File: src/rtl/multi_ch_accum_pkg.sv
// Shared types and helpers for the multi-channel window accumulator.
//   state_t : controller states (IDLE, ACC, HOLD)
//   accw_f  : per-channel result width for a given sample width and window length
package multi_ch_accum_pkg;

   typedef enum logic [1:0] {
      IDLE = 2'd0,
      ACC  = 2'd1,
      HOLD = 2'd2
   } state_t;

   // A window of cges samples of (2^bits - 1) each is strictly below
   // 2^($clog2(cges) + bits), so this width can never wrap.
   function automatic int accw_f(input int bits, input int cges);
      return $clog2(cges) + bits;
   endfunction

endpackage

File: src/rtl/multi_ch_accum_lane.sv
// One accumulator lane: sums zero-extended samples and latches the window total.
// Ports:
//   clk, reset_n : clock, asynchronous active-low reset
//   clear        : zero the running sum (result register is kept)
//   add_en       : add sample to the running sum
//   load_res     : register running sum + sample into result, zero the running sum
//   sample       : BITS-wide unsigned input sample
//   result       : ACCW-wide registered window total
module accum_lane #(
   parameter int BITS = 32,
   parameter int ACCW = 38
) (
   input  logic            clk,
   input  logic            reset_n,
   input  logic            clear,
   input  logic            add_en,
   input  logic            load_res,
   input  logic [BITS-1:0] sample,
   output logic [ACCW-1:0] result
);

   logic [ACCW-1:0] acc;
   logic [ACCW-1:0] sum;

   assign sum = acc + ACCW'(sample);

   always_ff @(posedge clk or negedge reset_n) begin
      if (!reset_n) begin
         acc    <= '0;
         result <= '0;
      end else if (clear) begin
         acc <= '0;
      end else if (load_res) begin
         result <= sum;
         acc    <= '0;
      end else if (add_en) begin
         acc <= sum;
      end
   end

endmodule

File: src/rtl/multi_ch_accum.sv
// Multi-channel windowed accumulator. Each of CH lanes sums CGES accepted
// samples; the totals are presented together with a valid/ready handshake.
// Ports:
//   clk, reset_n : clock, asynchronous active-low reset
//   start        : begin a window (honoured in IDLE only)
//   fin          : abort to IDLE, overrides everything else in the cycle
//   mode         : 0 one-shot, 1 continuous; captured when a window starts
//   in_valid/in_ready/in_data   : sample-vector input handshake, lane k at [k*BITS +: BITS]
//   out_valid/out_ready/result  : result-vector output handshake, lane k at [k*ACCW +: ACCW]
//   busy         : controller not in IDLE
//   count        : samples accepted so far in the current window
//
// state | meaning
// ------+------------------------------------------------------------
// IDLE  | waiting for start; no window open
// ACC   | accepting samples; continuous mode stays here across windows
// HOLD  | one-shot window finished, waiting for the result to be taken
module multi_ch_accum
   import multi_ch_accum_pkg::*;
#(
   parameter  int BITS = 32,
   parameter  int CGES = 50,
   parameter  int CH   = 4,
   localparam int ACCW = accw_f(BITS, CGES),
   localparam int CW   = $clog2(CGES)
) (
   input  logic               clk,
   input  logic               reset_n,
   input  logic               start,
   input  logic               fin,
   input  logic               mode,
   input  logic               in_valid,
   input  logic [CH*BITS-1:0] in_data,
   output logic               in_ready,
   output logic               out_valid,
   input  logic               out_ready,
   output logic [CH*ACCW-1:0] result,
   output logic               busy,
   output logic [CW-1:0]      count
);

   state_t state, state_nxt;
   logic   mode_q;
   logic   start_acc;
   logic   accept;
   logic   last;
   logic   handshake;
   logic   lane_clr;

   assign start_acc = (state == IDLE) && start && !fin;
   // A result that has not been taken blocks input; fin also blocks input so
   // an upstream producer never sees a sample it offered during abort as taken.
   assign in_ready  = (state == ACC) && !fin && !(out_valid && !out_ready);
   assign accept    = in_valid && in_ready;
   assign last      = accept && (count == CW'(CGES - 1));
   assign handshake = out_valid && out_ready;
   assign lane_clr  = fin || start_acc;
   assign busy      = (state != IDLE);

   always_comb begin
      state_nxt = state;
      case (state)
         IDLE:    if (start_acc) state_nxt = ACC;
         ACC:     if (last && !mode_q) state_nxt = HOLD;
         HOLD:    if (handshake) state_nxt = IDLE;
         default: state_nxt = IDLE;
      endcase
      if (fin) state_nxt = IDLE;
   end

   always_ff @(posedge clk or negedge reset_n) begin
      if (!reset_n) begin
         state     <= IDLE;
         mode_q    <= 1'b0;
         count     <= '0;
         out_valid <= 1'b0;
      end else begin
         state <= state_nxt;

         if (start_acc) mode_q <= mode;

         if (fin || start_acc || last) count <= '0;
         else if (accept)              count <= count + CW'(1);

         // A new result landing on the same edge as a handshake keeps valid set.
         if (fin)            out_valid <= 1'b0;
         else if (last)      out_valid <= 1'b1;
         else if (handshake) out_valid <= 1'b0;
      end
   end

   for (genvar k = 0; k < CH; k++) begin : g_lane
      accum_lane #(
         .BITS (BITS),
         .ACCW (ACCW)
      ) u_lane (
         .clk      (clk),
         .reset_n  (reset_n),
         .clear    (lane_clr),
         .add_en   (accept && !last),
         .load_res (last),
         .sample   (in_data[k*BITS +: BITS]),
         .result   (result[k*ACCW +: ACCW])
      );
   end

endmodule

File: config.mk
export PLATFORM = ihp-sg13g2
export DESIGN_NAME = multi_ch_accum
export DESIGN_NICKNAME = d
export VERILOG_FILES = /design/src/rtl/multi_ch_accum_pkg.sv /design/src/rtl/multi_ch_accum_lane.sv /design/src/rtl/multi_ch_accum.sv
export SDC_FILE = /design/constraint.sdc
export NUM_CORES = 1
export LEC_CHECK = 0
export ABC_CLOCK_PERIOD_IN_PS = 5100
export BUFFER_PORTS_ARGS = -buffer_cell sg13g2_buf_2
export CELL_PAD_IN_SITES_DETAIL_PLACEMENT = 1
export CELL_PAD_IN_SITES_GLOBAL_PLACEMENT = 2
export CORE_MARGIN = 25
export CORE_UTILIZATION = 41
export DETAILED_ROUTE_END_ITERATION = 8
export PLACE_DENSITY = 0.95
export SKIP_CTS_REPAIR_TIMING = 1
export SLEW_MARGIN = 20
export SYNTH_ARGS = -nofsm -noshare
export SYNTH_HDL_FRONTEND = slang
export SYNTH_SLANG_ARGS = --single-unit
File: constraint.sdc
create_clock -name clk -period 5.1 [get_ports clk]
set_clock_uncertainty 0.05 [all_clocks]
set_input_delay 0.255 -clock clk [delete_from_list [all_inputs] [get_ports clk]]
set_output_delay 0.255 -clock clk [all_outputs]
set_load 0.02 [all_outputs]
File: ihp-sg13g2_excerpts/config.mk
# Excerpt of ihp-sg13g2/config.mk
# The design's config.mk overrides what is set with ?=.
export DONT_USE_CELLS += \
sg13g2_lgcp_1 \
sg13g2_sighold \
sg13g2_slgcp_1 \
sg13g2_dfrbp_2
export MIN_ROUTING_LAYER    ?= Metal2
export MAX_ROUTING_LAYER    ?= Metal5
File: ihp-sg13g2_excerpts/tech.lef
# Excerpt of ihp-sg13g2/lef/sg13g2_tech.lef
LAYER Metal2
  TYPE ROUTING ;
  DIRECTION VERTICAL ;
  PITCH 0.48 ;
  WIDTH 0.20 ;
END Metal2
LAYER Metal3
  TYPE ROUTING ;
  DIRECTION HORIZONTAL ;
  PITCH 0.42 ;
  WIDTH 0.20 ;
END Metal3
LAYER Metal4
  TYPE ROUTING ;
  DIRECTION VERTICAL ;
  PITCH 0.48 ;
  WIDTH 0.20 ;
END Metal4
LAYER Metal5
  TYPE ROUTING ;
  DIRECTION HORIZONTAL ;
  PITCH 0.42 ;
  WIDTH 0.20 ;
END Metal5
# Excerpt of ihp-sg13g2/lef/sg13g2_stdcell.lef
SITE CoreSite
  CLASS CORE ;
  SIZE 0.48 BY 3.78 ;
END CoreSite
File: ihp-sg13g2_excerpts/setRC.tcl
# Excerpt of ihp-sg13g2/setRC.tcl
# Resistance in kohm and capacitance in pF, per um of wire. Final timing uses extracted values instead.
set_layer_rc -layer Metal2 -resistance 2.53519E-03 -capacitance 1.69121E-04
set_layer_rc -layer Metal3 -resistance 1.54329E-03 -capacitance 1.82832E-04
set_layer_rc -layer Metal4 -resistance 6.31424E-04 -capacitance 1.66454E-04
set_layer_rc -layer Metal5 -resistance 6.84051E-04 -capacitance 8.57431E-05
set_wire_rc -signal -resistance 2.07259E-03 -capacitance 1.73072E-04
set_wire_rc -clock -resistance 2.48603E-03 -capacitance 1.44812E-04
File: ihp-sg13g2_excerpts/cells.lib
/* Parts of the Liberty data used for synthesis and timing (excerpt, values as in the source). It
   holds, for a selection of cell families, the type with the most instances after synthesis (run
   1). Some cells of the worst setup path after synthesis (run 1) are included. Delay tables are
   given for some arcs of that path. Where several tables fit an arc's edges, the slowest sets its
   delay; tables that set no delay on this path are left out. Further tables are examples, with
   their first few index points only. Other cells, attributes and tables are omitted. */
/* ihp-sg13g2/lib/sg13g2_stdcell_typ_1p20V_25C.lib */
library (sg13g2_stdcell_typ_1p20V_25C) {
  delay_model : table_lookup;
  capacitive_load_unit (1,pf);
  leakage_power_unit : "1pW";
  time_unit : "1ns";
  voltage_unit : "1V";
  nom_temperature : 25;
  nom_voltage : 1.2;
  operating_conditions (sg13g2_stdcell_typ_1p20V_25C) {
    process : 1;
    temperature : 25;
    voltage : 1.2;
  }
  lu_table_template (TIMING_DELAY_7x7ds1) {
    variable_1 : input_net_transition;
    variable_2 : total_output_net_capacitance;
  }
  power_lut_template (passive_POWER_7x1ds1) {
    variable_1 : input_transition_time;
  }
  cell (sg13g2_a21o_1) {
    area : 12.7008;
    pin (X) {
      direction : "output";
      function : "((A1*A2)+B1)";
      timing () {
        related_pin : "A1";
        timing_sense : positive_unate;
        timing_type : combinational;
        when : "!B1";
        cell_rise (TIMING_DELAY_7x7ds1) {
          index_1 ("0.0186, 0.0966, 0.174, 0.3294, 0.6408, 1.263, 2.5074");
          index_2 ("0.001, 0.0234, 0.039, 0.0648, 0.108, 0.18, 0.3");
          values ( \
            "0.0807687, 0.15146, 0.195473, 0.267231, 0.386899, 0.586296, 0.918436", \
            "0.116643, 0.187459, 0.231451, 0.303439, 0.423359, 0.623019, 0.954578", \
            "0.142067, 0.214006, 0.258032, 0.330026, 0.450148, 0.649615, 0.981533", \
            "0.179515, 0.252822, 0.297045, 0.368987, 0.488854, 0.688005, 1.02054", \
            "0.23237, 0.310828, 0.354629, 0.426105, 0.545922, 0.745166, 1.07728", \
            "0.304206, 0.395567, 0.439475, 0.510596, 0.629839, 0.829268, 1.1608", \
            "0.396364, 0.507762, 0.554141, 0.625639, 0.74573, 0.944857, 1.27636" \
          );
        }
      }
    }
    pin (A1) {
      direction : "input";
      capacitance : 0.00271758;
    }
    pin (A2) {
      direction : "input";
      capacitance : 0.00280734;
    }
    pin (B1) {
      direction : "input";
      capacitance : 0.00263163;
    }
  }
  cell (sg13g2_buf_1) {
    area : 7.2576;
    cell_leakage_power : 110.317;
    pin (X) {
      direction : "output";
      function : "A";
    }
    pin (A) {
      direction : "input";
      capacitance : 0.00226339;
    }
  }
  cell (sg13g2_buf_4) {
    area : 14.5152;
    pin (X) {
      direction : "output";
      function : "A";
      timing () {
        related_pin : "A";
        timing_sense : positive_unate;
        timing_type : combinational;
        cell_fall (TIMING_DELAY_7x7ds1) {
          index_1 ("0.0186, 0.0966, 0.174, 0.3294, 0.6408, 1.263, 2.5074");
          index_2 ("0.001, 0.0936, 0.156, 0.2592, 0.432, 0.72, 1.2");
          values ( \
            "0.0624446, 0.126646, 0.162059, 0.219971, 0.3164, 0.47678, 0.744084", \
            "0.0998451, 0.165055, 0.200625, 0.258456, 0.354944, 0.515315, 0.782426", \
            "0.124525, 0.191821, 0.227359, 0.285247, 0.381483, 0.541902, 0.809068", \
            "0.159644, 0.231784, 0.267445, 0.325087, 0.421314, 0.581694, 0.848629", \
            "0.206049, 0.287523, 0.324136, 0.381138, 0.476863, 0.636349, 0.903047", \
            "0.260422, 0.356317, 0.393672, 0.451581, 0.546171, 0.704788, 0.970741", \
            "0.316414, 0.433542, 0.476436, 0.536923, 0.632485, 0.792146, 1.05667" \
          );
        }
      }
    }
    pin (A) {
      direction : "input";
      capacitance : 0.00370215;
    }
  }
  cell (sg13g2_dfrbpq_1) {
    area : 48.9888;
    cell_leakage_power : 510.516;
    pin (Q) {
      direction : "output";
      function : "IQ";
    }
    pin (CLK) {
      direction : "input";
      capacitance : 0.00276968;
      internal_power () {
        rise_power (passive_POWER_7x1ds1) {
          index_1 ("0.0186, 0.0966, 0.174");
          values ( \
            "0.0110468, 0.0106605, 0.0106869" \
          );
        }
      }
    }
    pin (D) {
      direction : "input";
      capacitance : 0.00141962;
    }
    pin (RESET_B) {
      direction : "input";
      capacitance : 0.00508666;
    }
    ff (IQ,IQN) {
      clear : "RESET_B'";
      clocked_on : "CLK";
      next_state : "D";
    }
  }
  cell (sg13g2_nand2_1) {
    area : 7.2576;
    cell_leakage_power : 81.2456;
    pin (Y) {
      direction : "output";
      function : "!(A*B)";
    }
    pin (A) {
      direction : "input";
      capacitance : 0.00288593;
    }
    pin (B) {
      direction : "input";
      capacitance : 0.00297812;
    }
  }
  cell (sg13g2_nand2_2) {
    area : 10.8864;
    pin (Y) {
      direction : "output";
      function : "!(A*B)";
      timing () {
        related_pin : "B";
        timing_sense : negative_unate;
        timing_type : combinational;
        cell_fall (TIMING_DELAY_7x7ds1) {
          index_1 ("0.0186, 0.0966, 0.174, 0.3294, 0.6408, 1.263, 2.5074");
          index_2 ("0.001, 0.0468, 0.078, 0.1296, 0.216, 0.36, 0.6");
          values ( \
            "0.0335398, 0.133185, 0.199677, 0.309473, 0.493418, 0.799786, 1.31017", \
            "0.0573555, 0.170153, 0.237361, 0.347459, 0.53152, 0.838136, 1.34871", \
            "0.0707263, 0.201703, 0.271956, 0.383336, 0.567648, 0.874229, 1.38559", \
            "0.0874377, 0.253501, 0.332187, 0.450887, 0.638709, 0.946017, 1.45676", \
            "0.109149, 0.33448, 0.431088, 0.567201, 0.771483, 1.08904, 1.60204", \
            "0.141235, 0.454795, 0.580609, 0.752435, 0.993675, 1.34648, 1.8855", \
            "0.190172, 0.620193, 0.797667, 1.02807, 1.33693, 1.76615, 2.37824" \
          );
        }
      }
    }
    pin (A) {
      direction : "input";
      capacitance : 0.00559162;
    }
    pin (B) {
      direction : "input";
      capacitance : 0.00571313;
    }
  }
  cell (sg13g2_o21ai_1) {
    area : 9.072;
    cell_leakage_power : 126.64;
    pin (Y) {
      direction : "output";
      function : "!((A1+A2)*B1)";
    }
    pin (A1) {
      direction : "input";
      capacitance : 0.00337155;
    }
    pin (A2) {
      direction : "input";
      capacitance : 0.0033406;
    }
    pin (B1) {
      direction : "input";
      capacitance : 0.00320963;
    }
  }
  cell (sg13g2_xnor2_1) {
    area : 14.5152;
    cell_leakage_power : 194.767;
    pin (Y) {
      direction : "output";
      function : "!(A^B)";
    }
    pin (A) {
      direction : "input";
      capacitance : 0.00562179;
    }
    pin (B) {
      direction : "input";
      capacitance : 0.00508831;
    }
  }
}
== Cells and area after synthesis (run 1), for the excerpt's cell types ==
{| class="wikitable"
|+ Cells by type
! cell type !! count !! total area (um2)
|-
| o21ai_1 || 408 || 3,701.4
|-
| nand2_1 || 344 || 2,496.6
|-
| dfrbpq_1 || 314 || 15,382.5
|-
| buf_1 || 308 || 2,235.3
|-
| xnor2_1 || 201 || 2,917.6
|-
| a21o_1 || 108 || 1,371.7
|-
| buf_4 || 14 || 203.2
|-
| nand2_2 || 1 || 10.9
|-
| other types (27) || 1,076 || 10,546.4
|-
| total || 2,774 || 38,865.5
|}

== Slew, load and delay along the worst setup path after synthesis (run 1) ==
OpenSTA, ideal clock, no wires.

* Path type: input to register
* Input arrival: 0.2550 ns

{| class="wikitable"
|+ Arcs
! cell type !! timing arc !! edge in and out !! input transition (ns) !! load capacitance (pF) !! arc delay (ns)
|-
| buf_4 || A->X || rise->rise || 0.0000 || 0.0181 || 0.0748
|-
| a22oi_1 || A1->Y || rise->fall || 0.0346 || 0.0026 || 0.0578
|-
| buf_2 || A->X || fall->fall || 0.0446 || 0.0120 || 0.0880
|-
| o21ai_1 || A2->Y || fall->rise || 0.0324 || 0.0064 || 0.1021
|-
| nand4_1 || B->Y || rise->fall || 0.1011 || 0.0084 || 0.1593
|-
| a21oi_2 || A1->Y || fall->rise || 0.1342 || 0.0056 || 0.0887
|-
| or3_1 || A->X || rise->rise || 0.0558 || 0.0039 || 0.0927
|-
| buf_4 || A->X || rise->rise || 0.0292 || 0.0165 || 0.0892
|-
| a21o_1 || A1->X || rise->rise || 0.0343 || 0.0062 || 0.1043
|-
| a22oi_1 || B1->Y || rise->fall || 0.0438 || 0.0036 || 0.0586
|-
| buf_4 || A->X || fall->fall || 0.0594 || 0.0166 || 0.0930
|-
| a221oi_1 || B2->Y || fall->rise || 0.0291 || 0.0027 || 0.1261
|-
| buf_2 || A->X || rise->rise || 0.1036 || 0.0141 || 0.1162
|-
| a21oi_1 || A1->Y || rise->fall || 0.0436 || 0.0036 || 0.0600
|-
| buf_4 || A->X || fall->fall || 0.0523 || 0.0307 || 0.0993
|-
| nor3_2 || B->Y || fall->rise || 0.0389 || 0.0208 || 0.1601
|-
| nand2_2 || B->Y || rise->fall || 0.1743 || 0.0081 || 0.0910
|-
| xor2_1 || B->X || fall->fall || 0.0536 || 0.0032 || 0.1009
|-
| o21ai_1 || A2->Y || fall->rise || 0.0458 || 0.0014 || 0.0717
|}

* Arrival time: 2.0887 ns
* Required time: 4.9217 ns
* Path slack: 2.8330 ns

==> results by group, run 1 <==
Outcome
  – Status: finished clean

STA
  – F_max: 0.352 GHz
  – Fin crit share: 55.6%
  – Setup violators final: 0
  – Max Slew Vio Count: 0
  – Max-slew headroom: roughly 79%
  – Fin. Hold Viols: 0
  – Max-fanout violation count: 0
  – RSZ-0062 raised after global routing: false
  – Total negative slack: 0 ps
  – Tmin final: approximately 2800 ps
  – Worst-Margin Slew: a little over 500 ps

CTS
  – CTS sink cnt: 314
  – Reg clk slew, reported paths: 30 ps
  – CTS Buf Count: around 50
  – CTS H-tree depth: 3
  – CTS tree: done
  – Max Buffers Root-to-Sink: 3
  – Root buffer cell: buf_16
  – Worst-skew pair later-pin latency: 280 ps

Placed design
  – HPWL Detailed: about 77000 um
  – Routability cong.: 0.570
  – Area after DPL: 40100 um2
  – Input/output buffers: 295

GRT
  – Vias in the first global route: 20200
  – Gr ovfl total: 0
  – GRT Total Usage: under 10%
  – First-pass GRT wire length: around 150000 um
  – Largest net degree at the start of global routing: 9
  – Initial antenna violation count: 1

Critical path
  – Worst Setup End Kind: register
  – Crit path from: g_lane[1].u_lane.acc[2]
  – Worst r2r src: g_lane[1].u_lane.acc[2]
  – Crit-path max FO: 7
  – Crit path kind: reg -> reg
  – Setup crit start kind: register
  – WP data arrival: 2950 ps
  – Worst endpoint required time: 5210 ps

Synthesis
  – Most common cell in the synthesized netlist: o21ai_1
  – Post-synth top area cell: dfrbpq_1
  – Synth top area cells: dfrbpq_1 40%, o21ai_1 9.5%, xnor2_1 7.5%, nand2_1 6.4%, buf_1 5.8%
  – Average size of a mapped cell: 14.0 um2
  – Mapped Area: 38900 um2
  – Post-synth top area share: between 30% and 40%
  – Yosys cell types: 35
  – Synth cell count leaders: 408 x o21ai_1, 344 x nand2_1, 314 x dfrbpq_1
  – Seq cells post-synth: 314
  – Synth Warn #: 1
  – Most used DFF post-synth: dfrbpq_1
  – Sequential area share after synthesis: 39.6%
  – Syn Inst Count: approximately 2800
  – Net count after synthesis: 2909

Job
  – Max-cap viol count: 0

Final layout
  – Cell area after layout: 42400 um2
  – FF/Latch Area: 15400 um2
  – Fillers: 6718
  – Share of cells above drive strength 1: between 10% and 20%
  – Inserted Diodes: 0
  – Final nets: 3088
  – Final core occ: 45.0%
  – Area delta synth->final: 8.97%
  – Multi-input gate area: 19900 um2

Drt
  – Via count: 19200
  – Vias/cell: 6.50
  – ANT nets after route: 0
  – Final wirelength: 95600 um
  – Number of remaining DRC errors: 0
  – DRT iter0 DRCs: between 1000 and 1500
  – Avg WL per Cell: 32.4 um
  – Drt pass-1 iters: 5

Pwr
  – Tot Pwr: 0.00625 W
  – VDD IR max: 2.38 mV
  – PD cells: roughly 150 nW/um2
  – LEAKAGE: around 3200 nW

Min path
  – HP Class: in -> reg
  – Critical hold path startpoint: fin

Floorplan
  – Core Box Area: 94100 um2
  – Chip width: between 300 and 400 um
  – Die area: 128000 um2
  – N_taps: 0
  – Chip Height: 358 um
  – Row count: 81
  – Boundary Pins: 296
  – Starting density of the core: approximately two fifths
## power by group
part	total, W	internal (W)	switching, W
Sequential	0.00344	0.00339	0.0000450
Clock	0.00222	0.00143	0.000795
Combinational	0.000585	0.000218	0.000366
## kinds of logic after synthesis
group           synth area share [%]
simple gates                    19.1
buf+inv                         9.16
compound gates                  19.4
mux                            0.420
xor+xnor                        12.3
flops                           39.6
## worst paths after layout
check,endpoint,slack (ps),depth (start not counted)
setup reg to reg,g_lane[1].u_lane.acc[37],2260,14
hold reg to reg,g_lane[1].u_lane.result[24],230,2
hold / removal,state[1],100,2
max in group asynchronous,g_lane[0].u_lane.acc[10],3380,7
min in group asynchronous,g_lane[1].u_lane.result[19],190,1
setup / recovery,g_lane[1].u_lane.acc[37],2260,14
## state kept, by name (all words and copies together), names as in the netlist
register,cells
state,2
mode_q,1
out_valid,1
count,6
g_lane.u_lane.result,152
g_lane.u_lane.acc,152
## critical path: stages (launching register included)
cell and delay (ps):
dfrbpq_1 250, a21oi_1 130, o21ai_1 130, a221oi_1 220
a21oi_2 150, nor3_1 80, nor4_1 300, a221oi_1 200
nor3_1 160, a21oi_1 90, a21oi_1 240, buf_1 210
nand4_1 220, a21o_1 160, a21o_1 120
## routing by layer
metal / routed length (um) / GRT usage [%]
Metal2: 47900 / 22.1
Metal3: 46200 / 16.5
Metal4: 1510 / 0.0594
Metal5: 26 / 0
## cell usage in the layout (no fill, tap or decap)
master	n
nor4_2	2
inv_2	1
inv_1	125
xor2_1	128
a21oi_1	141
and4_1	2
a21oi_2	4
buf_16	50
nor3_2	4
buf_2	296
a22oi_1	67
or2_1	27
a221oi_1	29
nand2b_2	1
and3_1	20
buf_1	194
nand3_1	56
a21o_1	108
nand2b_1	23
mux2_1	9
dfrbpq_1	314
nor4_1	18
nand2_1	344
xnor2_1	201
nor3_1	57
nor2b_1	20
nand2_2	1
nand3b_1	27
or4_1	3
o21ai_1	408
nor2_1	186
or3_1	24
and2_1	34
nand4_1	28
## stage by stage
stage | hold WS (ps) | setup slack [ps] | instances
final | 95.0 | 2260 | 2952
after global routing | 57.0 | 1990 | 2952
after CTS | 47.2 | 2290 | 2952
after detailed placement | 225 | 2250 | 2902
after global placement | 221 | 2290 | 2902
after floorplan | 237 | 2830 | 2774
## final cells by class
cell class | instances | share of cell area (%)
clock buffers | 50 | 5.35
inverters | 126 | 1.62
multi-input cells | 1972 | 47.0
flip-flops and latches | 314 | 36.3
repair buffers | 490 | 9.66
Note: power is estimated with default switching activity, not from simulation.
==> run 2: changes to the inputs <==
- ABC_AREA: default -> 1
- ABC_CLOCK_PERIOD_IN_PS: 5100 -> 2590
- CORE_UTILIZATION: 41 -> 34
- PLACE_DENSITY: 0.95 -> 0.89
- clock period: 5.1 -> 2.59 ns (I/O delays scaled with it)
==> run 2 against run 1 <==
Effect of this change: via count is 17% lower; cell area is 7.1% lower; synthesized area is 13% lower; worst setup slack worse by 2100 ps; hold slack got worse by 16 ps; critical path type unchanged; combinational power rose by 130%; synthesized cell count shrank 16%; largest cell class unchanged.
==> results by group, run 2 <==
Outcome
  – Status: finished clean

Synthesis
  – Yosys cell types: 34 (-2.9%)
  – Synth cell count leaders: 500 x nand2_1, 326 x inv_1, 314 x dfrbpq_1
  – Seq cells post-synth: 314 (unchanged)
  – Synth Warn #: 1 (unchanged)
  – Syn Inst Count: 2319 (-16%)
  – Post-synth top area cell: dfrbpq_1
  – Synth top area cells: dfrbpq_1 46%, nand2_1 11%, mux2_1 6.2%, o21ai_1 5.4%, inv_1 5.3%
  – Most used DFF post-synth: dfrbpq_1
  – Sequential area share after synthesis: 45.6% (+6.0 points)
  – Most common cell in the synthesized netlist: nand2_1
  – Average size of a mapped cell: 14.5 um2 (+3.8%)
  – Net count after synthesis: 2454 (-16%)
  – Post-synth top area share: 45.6% (+6.0 points)
  – Mapped Area: 33700 um2 (-13%)

Pwr
  – Combinational cell fraction of total power: 10.6% (+1.2 points)
  – Sequential Power Share: 55.0% (about the same)
  – VDD IR max: 4.36 mV (+83%)
  – Clock Power Share: 34.4% (-1.2 points)
  – PD cells: 320 nW/um2 (+120%)
  – LEAKAGE: 3570 nW (+13%)
  – Pint: 0.0101 W (+100%)
  – Switching Power: 0.00246 W (+100%)
  – Sw Ratio: 19.5% (+0.18 points)

STA
  – F_max: 0.414 GHz (+17%)
  – Total negative slack: 0 ps (unchanged)
  – Max-fanout violation count: 0 (unchanged)
  – Max Slew Vio Count: 0 (unchanged)
  – Setup violators final: 0 (unchanged)
  – Fin crit share: 93.3% (+38 points)
  – Tmin final: 2420 ps (-421 ps)
  – Max-slew headroom: 71.7% (-7.7 points)
  – RSZ-0062 raised after global routing: true
  – Fin. Hold Viols: 0 (unchanged)
  – Worst-Margin Slew: 709 ps (+193 ps)
  – Worst setup margin: 174 ps (-2090 ps)

Placed design
  – Input/output buffers: 295 (unchanged)
  – Routability cong.: 0.550 (-3.4%)
  – HPWL Detailed: 66600 um (-13%)
  – Pre-CTS WS: 67.3 ps (-2180 ps)

Final layout
  – Area delta synth->final: 16.6%
  – Largest regs: g_lane.u_lane.acc x152, g_lane.u_lane.result x152, count x6
  – Inserted Diodes: 0 (unchanged)
  – Final nets: 2948 (-4.5%)
  – Commonest non-fill, non-tap cell in the layout: nand2_1
  – Share of cells above drive strength 1: 18.5% (+6.3 points)
  – Most frequent cells in the layout: 470 x nand2_1, 326 x inv_1, 306 x dfrbpq_1, 302 x buf_2, 205 x nor2_1

Floorplan
  – Boundary Pins: 296 (unchanged)
  – Chip Height: 365 um (+2.0%)
  – Starting density of the core: 34.6% (-6.7 points)
  – N_taps: 0 (unchanged)
  – Row count: 82 (+1.2%)
  – Chip width: 365 um (+2.0%)
  – Die area: 133000 um2 (+4.0%)
  – Core Box Area: 97500 um2 (+3.6%)

Critical path
  – Slowest library cell on the worst path: dfrbpq_2
  – Crit-path max FO: 6 (-1)
  – Worst path buffer plus inverter count: 1 (unchanged)
  – WP data arrival: 2510 ps (-440 ps)
  – Worst Setup End Kind: register
  – CP delay by family, top: simple AND/OR/NAND/NOR gates
  – Cell mode on critical path: nand2_2
  – Max incr delay on CP: 190 ps (-110 ps)
  – Worst endpoint required time: 2680 ps (-2530 ps)
  – Setup crit start kind: register
  – Critical path depth: 28 (+14)
  – Crit path kind: reg -> reg
  – Reg2reg path depth: 28 (+14)

CTS
  – Max Buffers Root-to-Sink: 3 (unchanged)
  – CTS sink cnt: 314 (unchanged)
  – CTS H-tree depth: 3 (unchanged)
  – Root buffer cell: buf_16
  – CTS Buf Count: 49 (unchanged)
  – Worst-skew pair later-pin latency: 280 ps (about the same)
  – CTS tree: done
  – Reg clk slew, reported paths: 20 ps (about the same)

GRT
  – Grt Metal4 use: 0.0316% (-0.028 points)
  – Vias in the first global route: 17200 (-15%)
  – Grt Metal3 use: 13.3% (-3.2 points)
  – Metal2 Usage GRT: 18.7% (-3.4 points)
  – First-pass GRT wire length: 123000 um (-15%)
  – GRT Total Usage: 7.88% (-1.7 points)
  – Initial antenna violation count: 0 (-1)
  – GRT busiest layer: Metal2
  – Gr ovfl total: 0 (unchanged)
  – Largest net degree at the start of global routing: 9 (unchanged)

Drt
  – Vias/cell: 5.66 (-13%)
  – DRT iter0 DRCs: 596 (-48%)
  – Number of remaining DRC errors: 0 (unchanged)
  – Avg WL per Cell: 29.2 um (-9.7%)
  – Drt pass-1 iters: 5 (unchanged)
  – Via count: 15900 (-17%)
  – ANT nets after route: 0 (unchanged)
  – Final wirelength: 82200 um (-14%)

Min path
  – HP Class: in -> reg
  – Worst Hold Depth: 4 (+2)

Job
  – Max-cap viol count: 0 (unchanged)
==> run 2: cell types whose count changed after synthesis, sizes merged, moves of 51 or more <==
cell	before	now
xnor2	201	104
nand2	345	605
nand2b	24	75
xor2	128	35
a21o	108	8
a22oi	67	1
o21ai	408	200
mux2	9	117
buf	362	61
inv	126	334
==> run 2: worst min-delay path: stages <==
cell	delay [ps]
buf_2	60
nand2_1	60
inv_1	50
a21o_1	80
==> run 2: final timing paths <==
kind | startpoint | end | slack, ps
hold reg to reg | g_lane[1].u_lane.result[28] | g_lane[1].u_lane.result[28] | 240
min in group asynchronous | reset_n | g_lane[1].u_lane.acc[22] | 220
setup reg to reg | g_lane[1].u_lane.acc[0] | g_lane[1].u_lane.acc[33] | 170
setup / recovery | g_lane[1].u_lane.acc[0] | g_lane[1].u_lane.acc[33] | 170
hold / removal | start | state[0] | 80
max in group asynchronous | reset_n | g_lane[2].u_lane.result[21] | 1480
==> run 2: logic make-up after synthesis <==
| logic type | Yosys count | share of synthesized area, % |
|---|---|---|
| flip-flops | 314 | 45.6 |
| multiplexers | 117 | 6.31 |
| XOR/XNOR | 139 | 5.98 |
| AND/OR/NAND/NOR | 1037 | 24.9 |
| buffers and inverters | 396 | 8.62 |
| AO/OA/AOI/OAI | 316 | 8.62 |
==> run 2: layout make-up <==
type / count / area [um2]
Multi-Input combinational cell: 1609 / 15600
Inverter: 334 / 1840
Sequential cell: 314 / 15400
Clock buffer: 50 / 2270
Fill cell: 7051 / 58100
Timing Repair Buffer: 505 / 4260
==> run 2: routing by layer <==
metal	vias to the layer above	wire length (um)
Metal1	8512	-
Metal2	7298	44400
Metal3	100	37300
Metal4	2	512
Metal5	-	7
==> run 2: per-stage QoR <==
stage          std cells  area (um2)  total power [W]  hold WS (ps)  util [%]
2_1_floorplan       2319       33700          0.00779           177         -
3_3_place_gp        2700       36400          0.00825           233      37.4
3_5_place_dp        2700       36400          0.00829           236      37.4
4_1_cts             2750       38700           0.0127         -71.2      39.7
5_1_grt             2812       39300           0.0130          22.5      40.4
6_report            2812       39300           0.0126          79.5      40.4
==> run 2: power groups by stage <==
| stage | combinational, W | clock [W] | sequential (W) |
|---|---|---|---|
| final | 0.00133 | 0.00433 | 0.00693 |
| after global routing | 0.00149 | 0.00459 | 0.00695 |
| after CTS | 0.00132 | 0.00440 | 0.00693 |
| after detailed placement | 0.00131 | 0 | 0.00698 |
| after global placement | 0.00128 | 0 | 0.00698 |
| after floorplan | 0.000772 | 0 | 0.00702 |
==> run 3: changes to the inputs <==
- CORE_UTILIZATION: 34 -> 33
- PLACE_DENSITY: 0.89 -> 0.88
- SYNTH_HIERARCHICAL: default -> 1
==> run 3 against run 2 <==
Effect of this change: die area is 1.0% higher; first-iteration DRC count up 7.7%; routed wire length rose by 0.21%; hold slack worse by 19 ps; flip-flop and latch count did not move; non-clock buffer count is 72 lower; worst setup slack gained 91 ps; synthesized area decreased by 1.8%; utilization down 1.5 points; sequential share of layout area grew 0.73 points; via count increased by 1.8%; largest cell class unchanged; largest power group unchanged; highest routed layer is now Metal4.
==> results by group, run 3 <==
Synthesis
  – Seq cells post-synth: 314 (unchanged)
  – Most used DFF post-synth: dfrbpq_1
  – Post-synth top area share: 46.4% (+0.82 points)
  – Mapped Area: 33100 um2 (-1.8%)
  – Yosys cell types: 26 (-24%)
  – Net count after synthesis: 2476 (+0.90%)
  – Synth top area cells: dfrbpq_1 46%, nand2_1 11%, o21ai_1 5.7%, nor2_1 5.7%, inv_1 4.7%
  – Syn Inst Count: 2341 (+0.95%)
  – Synth Warn #: 7 (+6)
  – Average size of a mapped cell: 14.2 um2 (-2.7%)
  – Synth cell count leaders: 514 x nand2_1, 314 x dfrbpq_1, 283 x inv_1
  – Sequential area share after synthesis: 46.4% (+0.82 points)
  – Most common cell in the synthesized netlist: nand2_1
  – Post-synth top area cell: dfrbpq_1

Drt
  – Avg WL per Cell: 29.7 um (+1.5%)
  – Metal4 wire len: 641 um (+25%)
  – Final wirelength: 82400 um (+0.21%)
  – Wl on Metal2: 43900 um (-1.1%)
  – Vias/cell: 5.84 (+3.1%)
  – Via count: 16200 (+1.8%)
  – DR WL Metal3: 37900 um (+1.5%)
  – DRT iter0 DRCs: 642 (+7.7%)
  – Number of remaining DRC errors: 0 (unchanged)
  – Drt pass-1 iters: 5 (unchanged)
  – ANT nets after route: 0 (unchanged)

STA
  – RSZ-0062 raised after global routing: false
  – Tmin final: 2330 ps (-90.7 ps)
  – Total negative slack: 0 ps (unchanged)
  – Worst-Margin Slew: 444 ps (-265 ps)
  – Fin. Hold Viols: 0 (unchanged)
  – Setup violators final: 0 (unchanged)
  – Fin crit share: 89.8% (-3.5 points)
  – Max-fanout violation count: 0 (unchanged)
  – Worst setup margin: 264 ps (+90.7 ps)
  – Max Slew Vio Count: 0 (unchanged)
  – F_max: 0.430 GHz (+3.9%)
  – Max-slew headroom: 82.3% (+11 points)

Final layout
  – Area delta synth->final: 16.5%
  – Inserted Diodes: 0 (unchanged)
  – Cell area after layout: 38600 um2 (-1.9%)
  – Share of cells above drive strength 1: 17.0% (-1.5 points)
  – Final nets: 2912 (-1.2%)
  – Most frequent cells in the layout: 514 x nand2_1, 313 x dfrbpq_1, 303 x buf_2, 283 x inv_1, 258 x nor2_1
  – Commonest non-fill, non-tap cell in the layout: nand2_1
  – Largest regs: g_lane.u_lane/acc x152, g_lane.u_lane/result x152, count x6
  – Fillers: 7249 (+2.8%)

Floorplan
  – Row count: 83 (+1.2%)
  – Boundary Pins: 296 (unchanged)
  – Chip Height: 367 um (+0.52%)
  – Starting density of the core: 33.4% (-1.2 points)
  – N_taps: 0 (unchanged)
  – Chip width: 367 um (+0.52%)
  – Die area: 135000 um2 (+1.0%)
  – Core Box Area: 99200 um2 (+1.8%)

GRT
  – Gr ovfl total: 0 (unchanged)
  – Initial antenna violation count: 0 (unchanged)
  – Largest net degree at the start of global routing: 9 (unchanged)
  – GRT Total Usage: 7.84% (-0.040 points)
  – First-pass GRT wire length: 125000 um (+1.4%)
  – Vias in the first global route: 17700 (+2.8%)

CTS
  – CTS tree: done
  – CTS sink cnt: 314 (unchanged)
  – CTS H-tree depth: 3 (unchanged)
  – CTS Buf Count: 49 (unchanged)
  – Max Buffers Root-to-Sink: 3 (unchanged)
  – Reg clk slew, reported paths: 30 ps (about the same)
  – Worst-skew pair later-pin latency: 280 ps (about the same)
  – Root buffer cell: buf_16

Pwr
  – VDD IR max: 5.87 mV (+35%)
  – Sw Ratio: 17.3% (-2.2 points)
  – Pint: 0.00965 W (-4.8%)
  – PD cells: 302 nW/um2 (-5.6%)
  – Sequential Power Share: 56.8% (+1.8 points)
  – Clock Power Share: 37.3% (+2.9 points)
  – Combinational cell fraction of total power: 5.9% (-4.7 points)
  – Switching Power: 0.00201 W (-18%)
  – LEAKAGE: 3720 nW (+4.2%)

Critical path
  – Slowest library cell on the worst path: dfrbpq_1
  – Cell mode on critical path: nand2_2
  – Worst Setup End Kind: register
  – Crit-path max FO: 6 (unchanged)
  – Worst endpoint required time: 2710 ps (+30 ps)
  – Crit path kind: reg -> reg
  – Setup crit start kind: register
  – Max incr delay on CP: 210 ps (+20 ps)
  – WP data arrival: 2440 ps (-70 ps)

Outcome
  – Status: finished clean

Placed design
  – HPWL Detailed: 67100 um (+0.77%)
  – Area after DPL: 36300 um2 (-0.46%)
  – Input/output buffers: 295 (unchanged)
  – Routability cong.: 0.537 (-2.4%)
  – Pre-CTS WS: 197 ps (+130 ps)

Min path
  – HP Class: in -> reg

Job
  – Max-cap viol count: 0 (unchanged)
run 3: changes by cell type in the layout (fill, tap and decap cells not counted), sizes merged, moves of 8 or more:
cell / change
nand3: +21
nor2: +57
mux2: -49
buf: -70
nand2b: -21
a21oi: +42
o21ai: +8
or2: +16
inv: -39
xor2: +14
run 3: kinds of logic after synthesis:
logic type | after synthesis | share of synthesized area, %
AOI/OAI and AO/OA | 367 | 10.2
muxes | 68 | 3.72
xor gates and xnor gates | 147 | 6.44
buffers and inverters | 343 | 6.56
and+or+nand+nor | 1102 | 26.7
DFF | 314 | 46.4
run 3: per-layer routing:
| layer | part of all wire [%] | track usage (%) | vias up |
|---|---|---|---|
| Metal3 | 46 | 13.1 | 125 |
| Metal1 | - | - | 8521 |
| Metal5 | 0 | 0 | - |
| Metal2 | 53 | 18.7 | 7554 |
| Metal4 | 0.78 | 0.0315 | 0 |
run 3: layout make-up:
cell class,instances,area [um2],share of cell area (%)
Clock buffer,50,2270,5.88
Inverter,295,1630,4.22
Multi-Input combinational cell,1684,15600,40.4
Sequential cell,314,15400,39.9
Timing Repair Buffer,433,3720,9.66
run 3: path summary, 6_finish.rpt:
kind                                           from                    endpoint  slack [ps]  cells past startpoint
max                         g_lane[2].u_lane/acc[0]    g_lane[2].u_lane/acc[37]         260                     28
max in group asynchronous                   reset_n  g_lane[0].u_lane/result[3]        1570                      4
min in group asynchronous                   reset_n    g_lane[0].u_lane/acc[15]         280                      2
min                                             fin                   out_valid          60                      3
min reg2reg                g_lane[3].u_lane/acc[35]    g_lane[3].u_lane/acc[35]         240                      2
max reg2reg                 g_lane[2].u_lane/acc[0]    g_lane[2].u_lane/acc[37]         260                     28
run 3: worst max-delay path, delay by kind of cell, from the launching register on:
family | cells | cell delay (ps)
compound gates | 1 | 180
simple gates | 27 | 1780
flops | 1 | 210
run 3: metrics by stage:
stage          total power (W)  hold WS (ps)  instances  util (%)
6_report                0.0117          60.2       2776      38.9
5_1_grt                 0.0120          11.9       2776      38.9
4_1_cts                 0.0117         -71.0       2773      38.8
3_5_place_dp           0.00737           237       2723      36.5
3_3_place_gp           0.00735           233       2723      36.5
2_1_floorplan          0.00706           177       2341         -
run 3: power by group through the flow:
stage	Clock, W	Combinational, W	Sequential, W
floorplan	0	0.000375	0.00668
global placement	0	0.000666	0.00668
detailed placement	0	0.000686	0.00668
CTS	0.00442	0.000692	0.00663
global route	0.00460	0.000769	0.00663
finish	0.00435	0.000684	0.00663
